<file path="src/rtl/gf2_poly_divider_pkg.sv">
// Shared definitions for the GF(2)[x] long divider.
package gf2_poly_divider_pkg;
  localparam int N_DEF = 224;

  typedef enum logic [1:0] {
    ST_IDLE,
    ST_SCAN,
    ST_DIV
  } div_state_t;
endpackage

</file>
<file path="src/rtl/gf2_div_step.sv">
// One carry-less long-division step.
// Shifts in a dividend bit, then conditionally subtracts (XORs) the divisor.
module gf2_div_step #(
  parameter int N  = 224,
  parameter int DW = $clog2(N)
) (
  input  logic [N-1:0]  work_r,
  input  logic          in_bit,
  input  logic [N-1:0]  b,
  input  logic [DW-1:0] deg,
  output logic [N-1:0]  next_r,
  output logic          qb
);
  logic [N:0] s;

  always_comb begin
    s      = {work_r, in_bit};
    qb     = s[deg];
    next_r = s[N-1:0] ^ (qb ? b : '0);
  end
endmodule

</file>
<file path="src/rtl/gf2_poly_divider.sv">
// Bit-serial GF(2)[x] divider: q*b ^ r == a, deg(r) < deg(b).
// Scans for deg(b), then produces one quotient bit per cycle.
import gf2_poly_divider_pkg::*;

module gf2_poly_divider #(
  parameter int N = N_DEF
) (
  input  logic           clk,
  input  logic           rst,
  input  logic           start,
  input  logic [2*N-1:0] a,
  input  logic [N-1:0]   b,
  output logic           busy,
  output logic           done,
  output logic           valid,
  output logic           err,
  output logic [2*N-1:0] q,
  output logic [N-1:0]   r
);
  localparam int CW = $clog2(2*N);
  localparam int DW = $clog2(N);
  localparam logic [CW-1:0] CNT_TOP = CW'(2*N-1);
  localparam logic [DW-1:0] IDX_TOP = DW'(N-1);

  div_state_t      state;
  logic [2*N-1:0]  a_reg;
  logic [N-1:0]    b_reg;
  logic [DW-1:0]   idx;
  logic [DW-1:0]   deg;
  logic [CW-1:0]   cnt;
  logic [2*N-2:0]  work_q;
  logic [N-1:0]    work_r;
  logic [N-1:0]    next_r;
  logic            qb;
  logic [2*N-1:0]  q_next;

  gf2_div_step #(
    .N  (N),
    .DW (DW)
  ) u_step (
    .work_r (work_r),
    .in_bit (a_reg[cnt]),
    .b      (b_reg),
    .deg    (deg),
    .next_r (next_r),
    .qb     (qb)
  );

  assign q_next = {work_q, qb};

  always_ff @(posedge clk) begin
    if (rst) begin
      state  <= ST_IDLE;
      a_reg  <= '0;
      b_reg  <= '0;
      idx    <= '0;
      deg    <= '0;
      cnt    <= '0;
      work_q <= '0;
      work_r <= '0;
      busy   <= 1'b0;
      done   <= 1'b0;
      valid  <= 1'b0;
      err    <= 1'b0;
      q      <= '0;
      r      <= '0;
    end else begin
      done <= 1'b0;
      unique case (state)
        ST_IDLE: begin
          if (start) begin
            a_reg  <= a;
            b_reg  <= b;
            idx    <= IDX_TOP;
            work_q <= '0;
            work_r <= '0;
            valid  <= 1'b0;
            err    <= 1'b0;
            if (b == '0) begin
              q     <= '0;
              r     <= '0;
              err   <= 1'b1;
              valid <= 1'b1;
              done  <= 1'b1;
            end else begin
              busy  <= 1'b1;
              state <= ST_SCAN;
            end
          end
        end
        ST_SCAN: begin
          // b_reg is nonzero here, so idx cannot wrap
          if (b_reg[idx]) begin
            deg   <= idx;
            cnt   <= CNT_TOP;
            state <= ST_DIV;
          end else begin
            idx <= idx - 1'b1;
          end
        end
        ST_DIV: begin
          work_r <= next_r;
          work_q <= q_next[2*N-2:0];
          if (cnt == '0) begin
            q     <= q_next;
            r     <= next_r;
            valid <= 1'b1;
            done  <= 1'b1;
            busy  <= 1'b0;
            state <= ST_IDLE;
          end else begin
            cnt <= cnt - 1'b1;
          end
        end
        default: state <= ST_IDLE;
      endcase
    end
  end
endmodule

</file>
<file path="config.mk">
export PLATFORM = asap7
export DESIGN_NAME = gf2_poly_divider
export DESIGN_NICKNAME = d
export VERILOG_FILES = /design/src/rtl/gf2_poly_divider_pkg.sv /design/src/rtl/gf2_div_step.sv /design/src/rtl/gf2_poly_divider.sv
export SDC_FILE = /design/constraint.sdc
export NUM_CORES = 2
export LEC_CHECK = 0
export BUFFER_PORTS_ARGS = -buffer_cell BUFx2_ASAP7_75t_R
export CORE_MARGIN = 1
export CORE_UTILIZATION = 59
export CORNER = TC
export DETAILED_ROUTE_END_ITERATION = 10
export GPL_TIMING_DRIVEN = 0
export PLACE_DENSITY = 0.82
export SYNTH_ARGS = -nofsm -noshare
export SYNTH_HDL_FRONTEND = slang
export SYNTH_SLANG_ARGS = --single-unit
</file>
<file path="constraint.sdc">
# times in ps, capacitances in fF
create_clock -name clk -period 555 [get_ports clk]
set_input_delay 111 -clock clk [delete_from_list [all_inputs] [get_ports clk]]
set_output_delay 111 -clock clk [all_outputs]
set_load 10 [all_outputs]
</file>
# [Word level (Yosys, flattened, before mapping)]
# Index checks and enable logic that the tools add are counted.
[classes] reduce_logical=15 n_eq_ne=9 mux=41 n_addsub=2 n_bitwise=1 order_cmp=3
[op_table] op="two-way mux 448 bit" n=3
[op_table] op="two-way mux 224 bit" n=5
[op_table] op="case mux 224 bit (2 select lines)" n=2
[op_table] op="case mux 448 bit (2 select lines)" n=1
[op_table] op="case mux 447 bit (2 select lines)" n=1
[op_table] op="two-way mux 447 bit" n=1
[op_table] op="logical NOT 224 bit" n=1
[op_table] op="bitwise XOR 224 bit" n=1
[op_table] op="less-than comparator 8 x 9 -> 1 bit, second input constant" n=2
[op_table] op="two-way mux 9 bit" n=2
[op_table] op="case mux 9 bit (2 select lines)" n=1
[op_table] op="binary-select mux 1 bit (select 8 bit)" n=2
[op_table] op="two-way mux 8 bit" n=2
[op_table] op="case mux 8 bit (2 select lines)" n=1
[op_table] op="inequality test 2 bit, second input constant" n=7
[op_table] op="AND reduction 4 bit" n=3
[op_table] op="two-way mux 1 bit" n=11
[op_table] op="less-than comparator 9 x 10 -> 1 bit, second input constant" n=1
[op_table] op="binary-select mux 1 bit (select 9 bit)" n=1
[op_table] op="logical NOT 9 bit" n=1
[op_table] op="AND reduction 3 bit" n=3
[op_table] op="subtractor 9 x 1 -> 9 bit, second input constant" n=1
[op_table] op="two-way mux 2 bit" n=4
[op_table] op="subtractor 8 x 1 -> 8 bit, second input constant" n=1
[op_table] op="7 further kinds" n=13
[totals] register_bits=2046 output_inout_bits=676 input_bits=675

# [Depth between registers and ports, before layout]
[logic_depth] depth_word=8 depth_mapped=16 depth_no_buf=11

# [By module]
# Synthesis repeated with hierarchy kept, for this count alone.
[unflattened] cells_unflattened=11674 hier_area_um2=1470.247
[modules_own_cells] mod="gf2_poly_divider" cells_per_inst=10404 seq_area_each_um2=596.614 n_inst=1 area_per_inst_um2=1335.134
[modules_own_cells] mod="gf2_div_step" cells_per_inst=1270 seq_area_each_um2=0.000 n_inst=1 area_per_inst_um2=135.113

# [Worst setup path before layout]
# Ideal clock, no wire load.
[synth_timing] kind="in2reg" startpoint="in b[115]" endpoint="reg r[10]" path_slack_ps=51.4 stages=10 required_ps=535.2 arrival_time_ps=483.8 cell_sequence="OR4x1 > OR5x1 > OR4x1 > OR4x1 > OR4x1 > OAI21x1 > AND2x2 > BUFx2 > BUFx2 > AO31x2"
[synth_via] elab_chain_cells=3
[synth_lines] item="start, declared" line="gf2_poly_divider.sv:12" text="input logic [N-1:0] b,"
[synth_lines] item="logical NOT 224 bit" line="gf2_poly_divider.sv:79" text="if (b == '0) begin"
[synth_lines] item="inequality test 2 bit (no line)"
[synth_lines] item="AND reduction 4 bit (no line)"
[synth_lines] item="end signal, assigned" line="gf2_poly_divider.sv:106" text="r <= next_r;"
[synth_lines] item="end, declared" line="gf2_poly_divider.sv:18" text="output logic [N-1:0] r"
# No other way between the ends.
# A chain may end at the register's enable or synchronous reset.

# [Worst setup path after layout]
[layout_timing] startpoint="reg deg[3]" endpoint="reg work_r[162]"
[layout_via] elab_chain_cells=5
[layout_lines] item="start, declared" line="gf2_poly_divider.sv:29" text="logic [DW-1:0] deg;"
[layout_lines] item="start signal, assigned" line="gf2_poly_divider.sv:94" text="deg <= idx;"
[layout_lines] item="binary-select mux 1 bit (select 8 bit)" line="gf2_div_step.sv:18" text="qb = s[deg];"
[layout_lines] item="two-way mux 1 bit (implied by the code)" line="gf2_div_step.sv:18"
[layout_lines] item="two-way mux 224 bit" line="gf2_div_step.sv:19" text="next_r = s[N-1:0] ^ (qb ? b : '0);"
[layout_lines] item="bitwise XOR 224 bit" line="gf2_div_step.sv:19"
[layout_lines] item="case mux 224 bit (2 select lines)" line="gf2_poly_divider.sv:69" text="unique case (state)"
[layout_lines] item="end signal, assigned" line="gf2_poly_divider.sv:102" text="work_r <= next_r;"
[layout_lines] item="end, declared" line="gf2_poly_divider.sv:32" text="logic [N-1:0] work_r;"
# No other way between the ends. The select of a mux whose other input is x is not followed.

==> impl_metrics.json <==
{
  "ys_top_cells_by_count": "DFFHQNx1, INVx1, OR3x1",
  "crit_path_end_kind": "flip-flop",
  "arrival_ps": 670,
  "nets": 12400,
  "worstPathCellList": "INVx1, BUFx2, OA211x2, OA21x2, OA31x2, AO32x1, OAI21x1, BUFx6f, BUFx12f, BUFx6f, OR3x1, AO32x1",
  "ioPinCount": 1351,
  "path_max_fanout": 15,
  "clock_skew_ps": 20.6,
  "wirelength_um": 42900,
  "initial_utilization": 0.592,
  "worstMarginPinSlew_ps": 162,
  "diodes": 0,
  "synth_area_leader_cell": "DFFHQNx1",
  "cp-start-kind": "flip-flop",
  "crit_slowest_cell": "DFFHQNx1",
  "r2r_cells": 12,
  "crit_end": "work_r[162]$_SDFFE_PP0P_",
  "clock_latency_ps": 118,
  "hpwl_um": 33400,
  "slew_viol_final": 0,
  "crit_start": "deg[3]$_SDFFE_PP0P_",
  "reg2reg_slack_ps": -15,
  "die_area_um2": 2490,
  "ys_warn_count": 1,
  "rsz0062_at_grt": "true",
  "multi_input_area_um2": 636,
  "power.leakage_nw": 1480,
  "syn_to_final_growth_pct": 13.6,
  "period_needed_ps": 570,
  "routed_via_density": 8.95,
  "violations": "negative setup slack",
  "synth-seq-area-share": 0.441,
  "reg2reg_from": "deg[3]$_SDFFE_PP0P_",
  "avgSynthCellArea_um2": 0.132,
  "place_congestion": 0.673,
  "synth_cells": 10200,
  "setup_viol": 163,
  "die_h_um": 49.9,
  "synthesis.nets": 10900,
  "htree_levels": 3,
  "fillCellCount": 11200,
  "cpLargestDelayFamily": "buffers and inverters",
  "final_hold_viol_count": 0,
  "critPathBufInv": 5,
  "seqCellArea_um2": 597,
  "utilization": 0.672,
  "cts_tree": "built",
  "route.detailed.drc": 0,
  "cts_sinks": 2046,
  "synthMostInstantiatedCell": "DFFHQNx1",
  "grt_max_degree": 26,
  "criticalPathCategory": "flip-flop to flip-flop",
  "path_depth": 12,
  "maxSlewHeadroom": 0.495,
  "ir_drop_uv": 6280,
  "path_clk_slew_ps": 20,
  "hold_path.class": "input port to flip-flop",
  "grt_pass1_vias": 96300,
  "tns_ps": -931,
  "core_area_um2": 2290,
  "synth_async_sr_flop_share": 0,
  "cts_made_buffers": 106,
  "grt.total_usage": 0.196,
  "clockBufferDepth": 3,
  "maxCapViolCount": 0,
  "drtIter0Drc": 3264,
  "drive_above_1_share": 0.403,
  "syn_area_um2": 1350,
  "status": "finished with violations",
  "powerDensity_nw_per_um2": 8630,
  "drt-pass1-iter-count": 6,
  "required_ps": 655,
  "finalCritPeriodShare": 1.03,
  "wire_per_inst_um": 3.50,
  "grt_overflow": 0,
  "grt_pass1_wl_um": 59700,
  "yosys-top-cells-area": "DFFHQNx1, OA211x2, OR3x1",
  "worst_slack_ps": -15.4,
  "r2r_end": "work_r[162]$_SDFFE_PP0P_",
  "rows": 177,
  "cts-root-buf": "BUFx16f",
  "synth-main-ff-cell": "DFFHQNx1",
  "ys_ff_latch": 2046,
  "cpPeakStageDelay_ps": 88,
  "clock.fmax_mhz": 1750,
  "io_buffer_count": 1349,
  "totalPowerFinal_w": 0.0133,
  "ant_nets": 0,
  "yosysTopAreaCellShare": 0.441,
  "vias": 110000,
  "synthDistinctLibCells": 34,
  "die_x_um": 49.9
}
## worst reg2reg max path, delay by kind of cell (launching register included)
family,cells,stage delay [ps]
DFF,1,88
and+or+nand+nor,1,35
AOI/OAI and AO/OA,6,195
buffers and inverters,5,238
## how the worst min path moves through the flow
stage,startpoint,end,depth (start not counted)
after global routing,a[186],a_reg[186]$_SDFFE_PP0P_,2
after CTS,a[207],a_reg[207]$_SDFFE_PP0P_,2
after detailed placement,r[14]$_SDFFE_PP0P_,r[14]$_SDFFE_PP0P_,2
after global placement,r[58]$_SDFFE_PP0P_,r[58]$_SDFFE_PP0P_,2
final,b[214],b_reg[214]$_SDFFE_PP0P_,2
after floorplan,work_r[223]$_SDFFE_PP0P_,work_r[223]$_SDFFE_PP0P_,2
## through the flow
step                      std cells  worst slack [ps]  hold WS (ps)  instance area (µm²)
after floorplan               10200              51.4          62.0                 1350
after global placement        12000              -163          63.3                 1460
after detailed placement      12000              -162          63.7                 1460
after CTS                     12200            -0.597          8.33                 1530
after global routing          12200             -10.0          17.9                 1540
final                         12200             -15.4          25.4                 1540
## power breakdown
part | leakage [nW] | switching [W] | internal (W)
combinational | 940 | 0.00260 | 0.00186
clock | 92.5 | 0.00159 | 0.00224
sequential | 453 | 0.000235 | 0.00473
## kinds of logic (layout without fill, tap and decap cells)
kind of cell,after synthesis,after routing,share of synthesized area
flops,2046,2046,0.441
simple gates,3194,3194,0.208
buf+inv,2118,3682,0.0896
xor+xnor,3,3,0.000356
compound gates,2881,2881,0.261
## what timing repair did
item	in CTS	in global routing
setup buffers	4	6
endpoints found under the setup margin	897	795
gates cloned	0	9
hold buffers	0	0
gates resized for setup	190	198
pin swaps	1	4
## placed cells by master, fill, tap and decap left out, types with 169 or more instances in the layout
cell type,synthesis,final
AND2x2,521,516
NAND2x1,868,867
BUFx2,864,2105
NOR2x1,468,467
OA21x2,506,506
OAI22x1,447,447
OA211x2,1046,1046
OR3x1,1070,1070
AND3x1,171,169
INVx1,1176,1170
AO32x1,345,345
OAI21x1,233,233
DFFHQNx1,2046,2045
## layer usage
layer	global-route usage	wire [µm]	vias to the layer above
M7	0.00402	95	-
M6	0.000786	84	20
M5	0.0835	3040	122
M4	0.101	8210	2020
M3	0.361	18600	11400
M2	0.423	12800	57700
M1	-	-	38400
## layout make-up
cell class / count / area share
Buffer: 942 / 0.0520
Clock inverter: 32 / 0.00268
Timing Repair Buffer: 1368 / 0.0654
Sequential cell: 2046 / 0.388
Inverter: 1176 / 0.0336
Clock buffer: 164 / 0.0360
Multi-Input combinational cell: 6078 / 0.414
Tap cell: 443 / 0.00841
Power figures use the tool's default switching activity.
